`src/rtl/xinput_cond.sv`:
```
// rtl/xinput_cond.sv - front-panel button/switch conditioner with polled register port
//
// Purpose: synchronises the two push-buttons and eight slide switches,
// debounces the buttons (and optionally the switches), produces one-cycle
// press pulses, and keeps sticky press / switch-change flags that firmware
// reads and clears through a small register window.
//
// Optional feature macro: XINPUT_COND_SW_DEBOUNCE_EN
//   defined     - switches go through the same debounce counter as buttons
//   not defined - switches are only synchronised (2-cycle latency)
//
// Ports:
//   clk        in   1   system clock
//   rst        in   1   asynchronous active-high reset
//   btn_raw    in   2   raw buttons (bit0 = Btn2, bit1 = Btn3), high when pressed
//   sw_raw     in   8   raw slide switches
//   sel        in   1   register select
//   we         in   1   write enable, qualified by sel
//   addr       in   2   register address
//   data_in    in  32   write data
//   data_out   out 32   read data (0 unless sel & ~we)
//   btn_level  out  2   debounced button levels
//   btn_pulse  out  2   one-cycle pulse on debounced press
//   sw_level   out  8   conditioned switch levels
//
// Register map:
//   0: {23'b0, swc, 6'b0, ev[1:0]}  write 1 to bits[1:0] / bit 8 to clear
//   1: {24'b0, sw_level}            read-only
//   2: {30'b0, btn_level}           read-only
//   3: reads 0

module xinput_cond #(
  parameter int DB_CYCLES = 1000000,
  parameter int CNT_W     = 20
) (
  input  logic        clk,
  input  logic        rst,
  input  logic [1:0]  btn_raw,
  input  logic [7:0]  sw_raw,
  input  logic        sel,
  input  logic        we,
  input  logic [1:0]  addr,
  input  logic [31:0] data_in,
  output logic [31:0] data_out,
  output logic [1:0]  btn_level,
  output logic [1:0]  btn_pulse,
  output logic [7:0]  sw_level
);

  localparam logic [CNT_W-1:0] CNT_LAST = CNT_W'(DB_CYCLES - 1);

  // Two-flop synchronisers for every pin.
  logic [1:0] btn_s1_q, btn_s2_q;
  logic [7:0] sw_s1_q, sw_s2_q;

  always_ff @(posedge clk or posedge rst) begin
    if (rst) begin
      btn_s1_q <= '0;
      btn_s2_q <= '0;
      sw_s1_q  <= '0;
      sw_s2_q  <= '0;
    end else begin
      btn_s1_q <= btn_raw;
      btn_s2_q <= btn_s1_q;
      sw_s1_q  <= sw_raw;
      sw_s2_q  <= sw_s1_q;
    end
  end

  // Buttons occupy the low debounce lanes; switches join them only when
  // switch debouncing is built in.
`ifdef XINPUT_COND_SW_DEBOUNCE_EN
  localparam int N_DB = 10;
`else
  localparam int N_DB = 2;
`endif

  logic [N_DB-1:0] db_in;
  logic [N_DB-1:0] db_lvl;

`ifdef XINPUT_COND_SW_DEBOUNCE_EN
  assign db_in = {sw_s2_q, btn_s2_q};
`else
  assign db_in = btn_s2_q;
`endif

  // Per-lane debounce: the count runs only while the synchronised input
  // disagrees with the current level, and any agreement restarts it.
  for (genvar i = 0; i < N_DB; i++) begin : g_db
    logic [CNT_W-1:0] cnt_q, cnt_d;
    logic             db_q, db_d;

    always_comb begin
      cnt_d = cnt_q;
      db_d  = db_q;
      if (db_in[i] == db_q) begin
        cnt_d = '0;
      end else if (cnt_q == CNT_LAST) begin
        db_d  = db_in[i];
        cnt_d = '0;
      end else begin
        cnt_d = cnt_q + CNT_W'(1);
      end
    end

    always_ff @(posedge clk or posedge rst) begin
      if (rst) begin
        cnt_q <= '0;
        db_q  <= 1'b0;
      end else begin
        cnt_q <= cnt_d;
        db_q  <= db_d;
      end
    end

    assign db_lvl[i] = db_q;
  end

  assign btn_level = db_lvl[1:0];

`ifdef XINPUT_COND_SW_DEBOUNCE_EN
  assign sw_level = db_lvl[9:2];
`else
  assign sw_level = sw_s2_q;
`endif

  // Delayed copies for edge detection; both reset to 0 so leaving reset
  // never looks like an edge.
  logic [1:0] btn_dly_q;
  logic [7:0] sw_dly_q;
  logic       sw_chg;

  assign btn_pulse = btn_level & ~btn_dly_q;
  assign sw_chg    = |(sw_level ^ sw_dly_q);

  // Sticky flags: a new event in the same cycle as a W1C keeps the flag set.
  logic       wr0;
  logic [1:0] ev_q, ev_d;
  logic       swc_q, swc_d;

  assign wr0 = sel && we && (addr == 2'd0);

  always_comb begin
    ev_d  = ev_q;
    swc_d = swc_q;
    if (wr0) begin
      ev_d  = ev_q & ~data_in[1:0];
      swc_d = swc_q & ~data_in[8];
    end
    ev_d  = ev_d | btn_pulse;
    swc_d = swc_d | sw_chg;
  end

  always_ff @(posedge clk or posedge rst) begin
    if (rst) begin
      btn_dly_q <= '0;
      sw_dly_q  <= '0;
      ev_q      <= '0;
      swc_q     <= 1'b0;
    end else begin
      btn_dly_q <= btn_level;
      sw_dly_q  <= sw_level;
      ev_q      <= ev_d;
      swc_q     <= swc_d;
    end
  end

  // Combinational read port; reads have no side effects.
  always_comb begin
    data_out = '0;
    if (sel && !we) begin
      case (addr)
        2'd0:    data_out = {23'b0, swc_q, 6'b0, ev_q};
        2'd1:    data_out = {24'b0, sw_level};
        2'd2:    data_out = {30'b0, btn_level};
        default: data_out = '0;
      endcase
    end
  end

  // Only the W1C bits of data_in matter.
  logic unused_data_in;
  assign unused_data_in = ^{data_in[31:9], data_in[7:2]};

endmodule

```
`config.mk`:
```
export PLATFORM = asap7
export DESIGN_NAME = xinput_cond
export DESIGN_NICKNAME = d
export VERILOG_FILES = /design/src/rtl/xinput_cond.sv
export SDC_FILE = /design/constraint.sdc
export NUM_CORES = 1
export LEC_CHECK = 0
export CORE_ASPECT_RATIO = 1.1
export CORE_UTILIZATION = 63
export CORNER = BC
export DETAILED_ROUTE_END_ITERATION = 12
export DONT_BUFFER_PORTS = 1
export PLACE_DENSITY_LB_ADDON = 0.1
export SLEW_MARGIN = 15
export SYNTH_ARGS = -nofsm -noshare
export SYNTH_HDL_FRONTEND = slang
export SYNTH_SLANG_ARGS = --single-unit
```
`constraint.sdc`:
```
# times in ps, capacitances in fF
create_clock -name clk -period 270 [get_ports clk]
set_input_delay 27 -clock clk [delete_from_list [all_inputs] [get_ports clk]]
set_output_delay 27 -clock clk [all_outputs]
set_load 2 [all_outputs]
```
Word-level counts from Yosys, hierarchy flattened. Index checks and enable logic that the tools add are counted.

Bits in registers: 75. Output and inout bits: 44. Logic and storage cells: 47.

$add $sub $neg: 2. Eq/ne operators: 6. Muxes and demuxes: 8. Bitwise gates (word level): 11. Reduce and logical (&&, ||, !) cells: 8.

Operators with widths (number): two-way mux 20 bit (4); adder 20 x 1 -> 20 bit, second input constant (2); == test 20 bit, second input constant (2); one-hot mux 9 bit (3 select lines) (1); two-way mux 9 bit (1); OR reduction 8 bit (1); XOR 8 bit (1); bitwise AND 2 bit (2); NOT 2 bit (2); AND reduction 2 bit (2); logical AND 1 bit (3); NOT 1 bit (3); == test 1 bit (2); == test 2 x 1 -> 1 bit, second input constant (1); == test 2 bit, second input constant (1); logical NOT 2 bit (1); two-way mux 2 bit (1); bitwise OR 2 bit (1); bitwise AND 1 bit (1); logical NOT 1 bit (1); two-way mux 1 bit (1); bitwise OR 1 bit (1).

Logic depth before layout (Yosys ltp). Gate-level depths: netlist of the first run.

Depth in word-level cells: 4. Gate-level depth with buffers: 6. Depth with buffers taken out: 4.

Worst setup path after synthesis of the first run. Ideal clock, no wire load.

Path kind: register to register. Start: register g_db[0].cnt_q[0]. End: register g_db[0].cnt_q[16]. Setup time: 14.8 ps. Data arrival time: 180.4 ps. Data required time: 255.2 ps. Slack: 74.8 ps. Cell stages (with the launch flop): 7. Clock period less this slack: 195.2 ps. Path through: DFFASRHQNx1 > OR4x1 > BUFx3 > OR3x1 > BUFx3 > OAI21x1 > OA211x2.

Longest elaborated chain between the ends: 3. Elaborated cells on any way between the ends: 4.

Ends and longest elaborated chain: start, declared (line 90) `logic [CNT_W-1:0] cnt_q, cnt_d;`; start signal, assigned (line 111) `cnt_q <= cnt_d;`; adder 20 x 1 -> 20 bit or == test 20 bit (tied branches) (line 102, 98); two-way mux 20 bit * (line 98) `end else if (cnt_q == CNT_LAST) begin`; two-way mux 20 bit * (line 96) `if (db_in[i] == db_q) begin`; net g_db[0].cnt_d[16] (line 90).

Mark *: on every way through the listed nets, which the timed path passes. The rest lies on a longest branch. A chain may end at the register's enable or synchronous reset.

Worst setup path in the final report of the first run.
Start: register g_db[1].db_q. End: output data_out[1].

Longest elaborated chain between the ends: 2.

Ends and longest elaborated chain: start, declared (line 91) `logic db_q, db_d;`; start signal, assigned (line 109) `db_q <= 1'b0;`; start signal, assigned (line 112) `db_q <= db_d;`; one-hot mux 9 bit (3 select lines) (line 172) `case (addr)`; two-way mux 9 bit (line 171) `if (sel && !we) begin`; end, declared (line 44) `output logic [31:0] data_out,`.

Every way passes these cells.

==> summary.md, run 1 <==
| Metric | Value |
|---|---|
| Die area | `125 um^2` |
| Synthesized flop and latch total | `75` |
| Critical path type | `reg -> out` |
| Post-DRT Antenna Nets | `0` |
| Resized cells post-CTS | `0` |
| Iter 0 DRT Violations | `60` |
| CTS max path bufs | `2` |
| Slew headroom | `0.694` |
| H-tree Lvls | `3` |
| Setup Skew | `5.04 ps` |
| Detailed Routing Iterations Pass 1 | `3` |
| R2R Path Start | `g_db[1].cnt_q[0]` |
| Hold Path End | `swc_q` |
| Status | `complete, no violations` |
| Worst skew pair latency | `50 ps` |
| Num ports | `92` |
| Worst Hold Depth | `4` |
| Peak supply drop | `3.63 mV` |
| CP Data Required Time | `243 ps` |
| Worst Tran Pin Value | `97.8 ps` |
| Vias per inst | `6.20` |
| Lkg Pwr | `25.7 nW` |
| Setup_tns | `0 ps` |
| Syn avg cell area | `0.156 um^2` |
| Worst hold slack | `2.64 ps` |
| Core area | `82.2 um^2` |
| RSZ-0062 raised after global routing | `no` |
| Synth top area cells | `DFFASRHQNx1 54%, BUFx2 4.1%, AND3x1 4.0%` |
| Clock Pin Slew Worst Setup and Hold Paths | `31 ps` |
| Synth top area share | `0.536` |
| Largest area contributor in the netlist | `DFFASRHQNx1` |
| Fmax | `4770 MHz` |
| Clk root buf | `BUFx2` |
| Yosys warns | `1` |
| DRC | `0` |
| Final setup fails | `0` |
| Row cnt | `35` |
| Period utilization | `0.777` |
| CTS tree | `built` |
| Pwr dens | `9830 nW/um^2` |
| Post-DP HPWL | `607 um` |
| Remaining global-route overflow | `0` |
| Unique masters post-synth | `30` |
| Slew Limit Fails | `0` |
| Share of layout cells above drive strength 1 | `0.279` |
| Initial Util | `0.645` |
| Crit path DAT | `183 ps` |
| Post-Route WL | `888 um` |
| Number of CTS-inserted buffers | `9` |
| Worst hold start | `data_in[8]` |
| R2R depth | `4` |
| Vias in the first global route | `3254` |
| Worst r2r dst | `g_db[1].cnt_q[17]` |
| Final RePlAce weighted congestion | `0.549` |
| First-pass GRT wire length | `1.48 mm` |
| Die Wd | `10.7 um` |
| PortBufs | `0` |
| Die Y-Extent | `11.6 um` |
| Layout area overhead | `17.7%` |
| Largest net degree at the start of global routing | `46` |
| Routed WL per cell | `1.64 um` |
| Synthesized area | `53.0 um^2` |
| Diodes inserted | `0` |
| Total clock sinks | `75` |
| Hold crit path type | `in -> reg` |
| Max Cap Viol | `0` |
| Via Count | `3347` |
| Final #Nets | `513` |
| Final Hold Violating Endpoints | `0` |
| Post-synthesis sequential area ratio | `0.536` |
| Syn Inst Count | `340` |
| Total track usage | `0.0921` |
| CP Launch Type | `flop` |
| Crit. End Element | `output port` |
| Min cycle time layout | `210 ps` |
| Power Total | `613 uW` |
| Filler cell count | `387` |
| FF-to-FF setup slack | `63 ps` |
| Crit path from | `g_db[1].db_q` |
| Worst Path Max Fanout | `4` |
layer usage:
| layer | up-vias | global-route usage | wire length [um] |
|---|---|---|---|
| M7 | - | 0 | 0 |
| M6 | 0 | 0 | 0 |
| M5 | 0 | 0.0307 | 30 |
| M4 | 39 | 0.0334 | 102 |
| M3 | 209 | 0.199 | 474 |
| M2 | 1827 | 0.189 | 280 |
| M1 | 1272 | - | - |
power by group:
part	switching (mW)	total (mW)	leakage (nW)	internal, mW
clock	0.172	0.240	0.954	0.0678
combinational	0.0437	0.0770	16.6	0.0333
sequential	0.0113	0.296	8.10	0.285
total	0.227	0.613	25.7	0.386
cells in the final DEF, fill, tap and decap left out, drive strengths merged, types with 12 or more instances in the layout:
| master | synthesis | final |
|---|---|---|
| AND3 | 24 | 24 |
| BUF | 33 | 60 |
| DFFASRHQN | 75 | 75 |
| INV | 47 | 52 |
| NAND2 | 18 | 18 |
| OAI21 | 12 | 12 |
| OR3 | 18 | 18 |
| OR4 | 15 | 15 |
| TIEHI | 1 | 75 |
| TIELO | 1 | 23 |
timing repair:
action | CTS | global route
setup buffers | 0 | 0
hold buffers | 49 | 0
hold endpoints to repair | 43 | 0
area by class of cell:
class	count	area, um^2	share of cell area
multi-input combinational	183	20.0	0.320
tap	70	2.04	0.0327
sequential	75	28.4	0.456
timing repair buffer	51	3.81	0.0610
clock buffer	9	0.656	0.0105
clock inverter	7	1.12	0.0180
tie	98	4.29	0.0687
inverter	47	2.07	0.0332
cell families (layout without fill, tap and decap cells):
family / after synthesis / in the layout / share of synthesized area
and+or+nand+nor: 126 / 126 / 0.228
DFF: 75 / 75 / 0.536
other: 2 / 98 / 0.00165
AOI/OAI and AO/OA: 42 / 42 / 0.104
buffers and inverters: 80 / 114 / 0.0850
xor gates and xnor gates: 15 / 15 / 0.0454
flip-flops by register name, summed over array words and instances, names as in the netlist, 8 cells and up:
signal and cells:
sw_dly_q 8, sw_s1_q 8, g_db.cnt_q 40, sw_level 8
synth_stat cells:
master / count
AND2x2: 11
AND3x1: 24
AND4x1: 5
AND4x2: 4
AND5x1: 3
AO21x1: 5
AO31x2: 4
AOI21x1: 3
BUFx2: 30
BUFx3: 3
DFFASRHQNx1: 75
INVx1: 47
NAND2x1: 18
NOR2x1: 9
NOR3x1: 4
OA211x2: 7
OA21x2: 6
OA31x2: 3
OAI21x1: 12
OAI22x1: 2
OR2x2: 9
OR3x1: 17
OR3x4: 1
OR4x1: 12
OR4x2: 3
OR5x1: 6
TIEHIx1: 1
TIELOx1: 1
XNOR2x2: 11
XOR2x2: 4
stage by stage:
stage / cell area (um^2) / cells / setup slack (ps) / util
2_1_floorplan: 57.2 / 436 / 74.8 / -
3_3_place_gp: 57.0 / 475 / 70.4 / 0.694
3_5_place_dp: 57.0 / 475 / 69.4 / 0.694
4_1_cts: 62.4 / 540 / 61.4 / 0.759
5_1_grt: 62.4 / 540 / 54.6 / 0.759
6_report: 62.4 / 540 / 60.2 / 0.759
worst max path at each step:
stage / to / slack, ps / cells after the start
final: data_out[1] / 60 / 4
after global routing: data_out[1] / 55 / 4
after CTS: data_out[1] / 61 / 4
after detailed placement: g_db[1].cnt_q[17] / 69 / 4
after global placement: g_db[1].cnt_q[17] / 70 / 4
after floorplan: g_db[0].cnt_q[16] / 75 / 6
critical path, cell delays in order (launching register included):
cell and delay (ps):
DFFASRHQNx1 59, AND2x2 24, AO21x1 17, OAI22x1 10, AND3x1 23
No activity file was read; power rests on OpenSTA's default activity.
==> run 2, diff against run 1 <==
--- a/config.mk
+++ b/config.mk
@@ -6,7 +6,7 @@
 export NUM_CORES = 1
 export LEC_CHECK = 0
 export CORE_ASPECT_RATIO = 1.1
-export CORE_UTILIZATION = 63
+export CORE_UTILIZATION = 57
 export CORNER = BC
 export DETAILED_ROUTE_END_ITERATION = 12
 export DONT_BUFFER_PORTS = 1
==> constraint.sdc (replaced) <==
# times in ps, capacitances in fF
create_clock -name clk -period 180 [get_ports clk]
set_input_delay 18 -clock clk [delete_from_list [all_inputs] [get_ports clk]]
set_output_delay 18 -clock clk [all_outputs]
set_load 2 [all_outputs]
==> run 2 against run 1 <==
Effect of this change:
- hold slack better by 2.4 ps
- wire length is 9.5% higher
- sequential share of layout area is 4.1 points lower
- via count is 9.2% higher
- sequential power is 49% higher
- count of clock-buffer cells in the layout is 1 higher
- worst setup slack worse by 65 ps
- critical endpoint is now g_db[1].cnt_q[14]
- the run now ends with negative setup slack unresolved
- largest cell class unchanged
- cell area is 9.8% higher
- global-route usage is 0.20 points lower
- core utilization is 0.82 points lower
- power is 58% higher
- highest routed layer unchanged
- combinational power is 75% higher
==> summary.md, run 2 (synthesized netlist as in run 1, its figures left out) <==
| Metric | Value |
|---|---|
| Status | `finished, violations left` |
| Failing checks | `negative setup slack` |
| Part of the power in registers | `0.454 (-0.029)` |
| Clock Pin Slew Worst Setup and Hold Paths | `31 ps (about the same)` |
| Sw Pwr | `344 uW (+52%)` |
| Crit path from | `g_db[1].cnt_q[2]` |
| Total clock sinks | `75 (unchanged)` |
| Fmax | `5410 MHz` |
| RSZ-0062 raised after global routing | `yes` |
| Num ports | `92 (unchanged)` |
| Detailed Routing Iterations Pass 1 | `4 (+1)` |
| Hold crit path type | `in -> async` |
| Clock power frac | `0.406 (+0.015)` |
| Switching share of power | `0.354 (-0.0159)` |
| Lkg Pwr | `34.4 nW (+34%)` |
| Total track usage | `0.0901 (-0.00197)` |
| Power Total | `971 uW (+58%)` |
| Final Hold Violating Endpoints | `0 (unchanged)` |
| R2R Path Start | `g_db[1].cnt_q[2]` |
| Worst skew pair latency | `50 ps (about the same)` |
| Iter 0 DRT Violations | `78 (+30%)` |
| CP Data Required Time | `215 ps (-28 ps)` |
| Crit. End Element | `flop` |
| CTS max path bufs | `2 (unchanged)` |
| Wire length on M2 | `320 um (+14%)` |
| Slew headroom | `0.717 (+0.0223)` |
| DP Cell Count | `518 (+9.1%)` |
| Crit path DAT | `220 ps (+37 ps)` |
| Diodes inserted | `0 (unchanged)` |
| Period utilization | `1.03` |
| PortBufs | `0 (unchanged)` |
| Biggest register | `g_db.cnt_q` |
| Finished Layout Cells | `610 (+13%)` |
| DRC | `0 (unchanged)` |
| Post-DRT Antenna Nets | `0 (unchanged)` |
| Area of the multi-input gates | `20.1 um^2 (+0.80%)` |
| Number of CTS-inserted buffers | `9 (unchanged)` |
| DR WL M4 | `109 um (+6.9%)` |
| Routed WL per cell | `1.59 um (-3.1%)` |
| Row cnt | `37 (+5.7%)` |
| Final setup fails | `7 (+7)` |
| Max Cap Viol | `0 (unchanged)` |
| CP Launch Type | `flop` |
| Final design utilization | `0.751 (-0.00820)` |
| R2R depth | `4 (unchanged)` |
| Setup Skew | `5.42 ps (+0.380 ps)` |
| Pwr dens | `14200 nW/um^2 (+44%)` |
| Via Count | `3654 (+9.2%)` |
| First-pass GRT wire length | `1.60 mm (+8.1%)` |
| Die Wd | `11.2 um (+4.2%)` |
| Setup_tns | `-19.5 ps (-19.5 ps)` |
| Vias in the first global route | `3627 (+11%)` |
| Int Power | `627 uW (+62%)` |
| Worst r2r dst | `g_db[1].cnt_q[14]` |
| Min cycle time layout | `185 ps` |
| Final worst slack | `-4.91 ps (-65.2 ps)` |
| Core area | `91.2 um^2 (+11%)` |
| Clk root buf | `BUFx2` |
| Slew Limit Fails | `0 (unchanged)` |
| CP Capture Point | `g_db[1].cnt_q[14]` |
| Largest net degree at the start of global routing | `37 (-20%)` |
| Post-DP HPWL | `641 um (+5.5%)` |
| Layout area overhead | `29.2%` |
| Filler cell count | `440 (+14%)` |
| FF+latch area | `28.4 um^2 (unchanged)` |
| Post-Route WL | `972 um (+9.5%)` |
| Most frequent cells in the layout | `75 x DFFASRHQNx1, 75 x TIEHIx1, 72 x BUFx2` |
| FF-to-FF setup slack | `-5 ps (-68 ps)` |
| Die area | `136 um^2 (+8.6%)` |
| Initial Util | `0.581 (-0.0638)` |
| H-tree Lvls | `3 (unchanged)` |
| CTS tree | `built` |
| Pre-CTS setup slack | `-4.84 ps (-74.2 ps)` |
| Die Y-Extent | `12.1 um (+4.2%)` |
| Final RePlAce weighted congestion | `0.524 (-4.6%)` |
| Remaining global-route overflow | `0 (unchanged)` |
| Gate power share | `0.139 (+0.013)` |
| Worst Tran Pin Value | `90.7 ps (-7.13 ps)` |
| Final #Nets | `579 (+13%)` |
| Max reg flops | `40 (unchanged)` |
| Critical path type | `reg -> reg` |
| Worst Path Max Fanout | `5 (+1)` |
| Peak supply drop | `6.21 mV (+71%)` |
| Vias per inst | `5.99 (-3.4%)` |
| WL M3 | `501 um (+5.7%)` |
| Share of layout cells above drive strength 1 | `0.375 (+0.0963)` |
==> run 2: cell types whose count changed in the layout (fill, tap and decap cells not counted), sizes merged <==
cell	before	now
INV	52	51
BUF	60	127
==> run 2: repair_timing <==
action,CTS,global route
hold buffers,59,4
cloned,0,0
pin swaps,9,18
endpoints found under the setup margin,10,19
setup buffers,8,5
endpoints found under the hold margin,88,4
gates resized for setup,2,2
==> run 2: worst min path at each step <==
stage | endpoint | startpoint | cells after the start
5_1_grt | btn_dly_q[1] | rst | 5
3_3_place_gp | sw_s1_q[2] | sw_raw[2] | 0
2_1_floorplan | btn_s1_q[0] | btn_raw[0] | 0
4_1_cts | sw_s1_q[6] | sw_raw[6] | 4
6_report | btn_dly_q[1] | rst | 5
3_5_place_dp | sw_s1_q[5] | sw_raw[5] | 0
==> run 2: area by class of cell <==
cell class,count,share of cell area
Clock inverter,6,0.0155
Multi-Input combinational cell,183,0.294
Inverter,47,0.0304
Timing Repair Buffer,117,0.138
Tie cell,98,0.0626
Sequential cell,75,0.415
Tap cell,74,0.0315
Clock buffer,10,0.0130
==> run 2: layer usage <==
| layer | GRT usage | share of wire | vias to the layer above |
|---|---|---|---|
| M2 | 0.189 | 0.33 | 1968 |
| M7 | 0 | 0 | - |
| M4 | 0.0280 | 0.11 | 47 |
| M5 | 0.0364 | 0.041 | 0 |
| M3 | 0.189 | 0.52 | 236 |
| M1 | - | - | 1403 |
| M6 | 0 | 0 | 0 |
==> run 2: power groups by stage <==
stage	Combinational [mW]	Sequential (mW)	Clock [mW]
global route	0.143	0.443	0.420
CTS	0.130	0.441	0.398
global placement	0.0969	0.454	0
detailed placement	0.0975	0.454	0
floorplan	0.0926	0.457	0
finish	0.135	0.441	0.395
==> run 2: metrics by stage <==
stage	instance area (um^2)	hold slack [ps]
floorplan	57.4	8.03
global placement	60.7	8.07
finish	68.5	5.03
detailed placement	60.7	8.07
global route	68.5	2.64
CTS	67.7	0.0183
==> run 2: worst max-delay path, stage by stage (launching register included) <==
cell	delay, ps
DFFASRHQNx1	50
OR4x2	44
OR5x1	39
OAI21x1	11
AND4x2	26
==> run 3, diff against run 2 <==
==> constraint.sdc (replaced) <==
# times in ps, capacitances in fF
create_clock -name clk -period 180 [get_ports clk]
set_input_delay 18 -clock clk [delete_from_list [all_inputs] [get_ports clk]]
set_output_delay 18 -clock clk [all_outputs]
set_load 1 [all_outputs]
==> run 3 against run 2 <==
Effect of this change:
- the flow still finishes with violations (negative setup slack)
- count of clock-buffer cells in the layout decreased by 1
- combinational power decreased by 4%
- clock skew increased by 1.1 ps
- register-to-register slack about the same
- largest power group unchanged
- via count increased by 2.4%
- worst setup slack got worse by 0.076 ps
- hold slack got worse by 0.20 ps
- highest routed layer unchanged
- clock power decreased by 8.6%
- maximum frequency about the same
==> summary.md, run 3 (synthesized netlist as in run 1, its figures left out) <==
| Metric | Value |
|---|---|
| Max reg flops | `40 (unchanged)` |
| DR WL M4 | `103 um (-5.5%)` |
| Vias per inst | `6.07 (+1.4%)` |
| CP Data Required Time | `215 ps (about the same)` |
| Critical path type | `reg -> reg` |
| Slew headroom | `0.740 (+0.0238)` |
| Setup Skew | `6.57 ps (+1.15 ps)` |
| Worst Path Max Fanout | `5 (unchanged)` |
| Vias in the first global route | `3579 (-1.3%)` |
| Pwr dens | `13400 nW/um^2 (-5.2%)` |
| Failing checks | `negative setup slack` |
| Layout area overhead | `30.8%` |
| Number of CTS-inserted buffers | `9 (unchanged)` |
| Largest net degree at the start of global routing | `37 (unchanged)` |
| Slew Limit Fails | `0 (unchanged)` |
| PortBufs | `0 (unchanged)` |
| Biggest register | `g_db.cnt_q` |
| Detailed Routing Iterations Pass 1 | `3 (-1)` |
| Fmax | `5410 MHz (about the same)` |
| Post-Route WL | `1.00 mm (+3.3%)` |
| Final setup fails | `7 (unchanged)` |
| Total track usage | `0.0921 (+0.00194)` |
| Min cycle time layout | `185 ps (+0.0762 ps)` |
| Row cnt | `37 (unchanged)` |
| Final #Nets | `585 (+1.0%)` |
| Final worst slack | `-4.99 ps (-0.0762 ps)` |
| Worst Tran Pin Value | `83.0 ps (-7.62 ps)` |
| Status | `finished, violations left` |
| Num ports | `92 (unchanged)` |
| Post-DRT Antenna Nets | `0 (unchanged)` |
| WL M3 | `528 um (+5.4%)` |
| CTS max path bufs | `2 (unchanged)` |
| Core area | `91.2 um^2 (unchanged)` |
| Routed WL per cell | `1.63 um (+2.3%)` |
| Worst skew pair latency | `51 ps (about the same)` |
| Die Y-Extent | `12.1 um (unchanged)` |
| RSZ-0062 raised after global routing | `yes` |
| Via Count | `3741 (+2.4%)` |
| Remaining global-route overflow | `0 (unchanged)` |
| Crit. End Element | `flop` |
| Max Cap Viol | `0 (unchanged)` |
| H-tree Lvls | `3 (unchanged)` |
| Hold crit path type | `in -> reg` |
| CP Launch Type | `flop` |
| Final Hold Violating Endpoints | `0 (unchanged)` |
| DRC | `0 (unchanged)` |
| Clock Pin Slew Worst Setup and Hold Paths | `32 ps (about the same)` |
| Crit path DAT | `220 ps (about the same)` |
| Die Wd | `11.2 um (unchanged)` |
| Clk root buf | `BUFx2` |
| First-pass GRT wire length | `1.62 mm (+1.4%)` |
| Total clock sinks | `75 (unchanged)` |
| Diodes inserted | `0 (unchanged)` |
| Pre-CTS setup slack | `-4.42 ps (+0.419 ps)` |
| Iter 0 DRT Violations | `128 (+64%)` |
| Share of layout cells above drive strength 1 | `0.384 (+0.00876)` |
| CTS tree | `built` |
| Worst hold slack | `4.83 ps (-0.196 ps)` |
| Final design utilization | `0.761 (+0.00944)` |
| Most frequent cells in the layout | `75 x DFFASRHQNx1, 75 x TIEHIx1, 73 x BUFx2` |
| Lkg Pwr | `35.6 nW (+3.5%)` |
| Post-DP HPWL | `647 um (+0.84%)` |
| Wire length on M2 | `335 um (+4.7%)` |
| Final RePlAce weighted congestion | `0.518 (-1.2%)` |
| Initial Util | `0.581 (unchanged)` |
| Die area | `136 um^2 (unchanged)` |
| Peak supply drop | `5.76 mV (-7.3%)` |
| Period utilization | `1.03 (about the same)` |
-- run 3: cell count changes in the layout (fill, tap and decap cells not counted), moves of 2 or more --
| cell | change |
|---|---|
| CKINVDCx5p33 | +2 |
| BUFx3 | +3 |
| BUFx6f | +2 |
| INVx5 | -2 |
-- run 3: worst paths after layout --
check	endpoint	depth (start not counted)	slack, ps	start
worst max-delay path	g_db[1].cnt_q[14]	4	-5	g_db[1].cnt_q[0]
worst min-delay path	swc_q	5	5	data_in[8]
worst max register to register	g_db[1].cnt_q[14]	4	-5	g_db[1].cnt_q[0]
worst min register to register	sw_level[2]	1	28	sw_s1_q[2]
max in group asynchronous	g_db[0].cnt_q[2]	5	136	rst
min in group asynchronous	ev_q[1]	5	5	rst
-- run 3: stage by stage --
step | area, um^2 | cells | setup TNS (ps) | total power, mW
after global placement | 60.8 | 519 | -10.5 | 0.545
after detailed placement | 60.8 | 519 | -13.4 | 0.546
after floorplan | 57.4 | 436 | -89.4 | 0.543
final | 69.3 | 616 | -15.4 | 0.933
after global routing | 69.3 | 616 | -67.0 | 0.964
after CTS | 68.3 | 608 | -9.01 | 0.930
-- run 3: timing repair --
action                                 4_1_cts  5_1_grt
cloned                                       0        1
setup buffers                               13        5
pin swaps                                    8       15
setup endpoints to repair                   10       22
gates resized for setup                      2        6
endpoints found under the hold margin       88        2
hold buffers                                61        2
-- run 3: layout make-up --
cell class	count	area, um^2
clock buffer	9	0.656
clock inverter	7	1.31
fill	443	21.8
inverter	47	2.08
multi-input combinational	183	20.4
sequential	75	28.4
tap	74	2.16
tie	98	4.29
timing repair buffer	123	10.1
-- run 3: metal layers --
metal / share of wire / vias to the layer above / track usage
M6: 0 / 0 / 0
M4: 0.10 / 44 / 0.0241
M2: 0.33 / 2038 / 0.198
M3: 0.53 / 245 / 0.194
M5: 0.036 / 0 / 0.0361
M7: 0 / - / 0
M1: - / 1414 / -
-- run 3: critical path: stages, from the launching register on --
cell and delay (ps):
DFFASRHQNx1 51, OR4x2 43, OR5x1 39, OAI21x1 11, AND4x2 26
-- run 3: power breakdown --
group	internal (mW)	switching, mW	total, mW
Combinational	0.0629	0.0673	0.130
Sequential	0.428	0.0137	0.441
Clock	0.101	0.261	0.361
Total	0.591	0.341	0.933
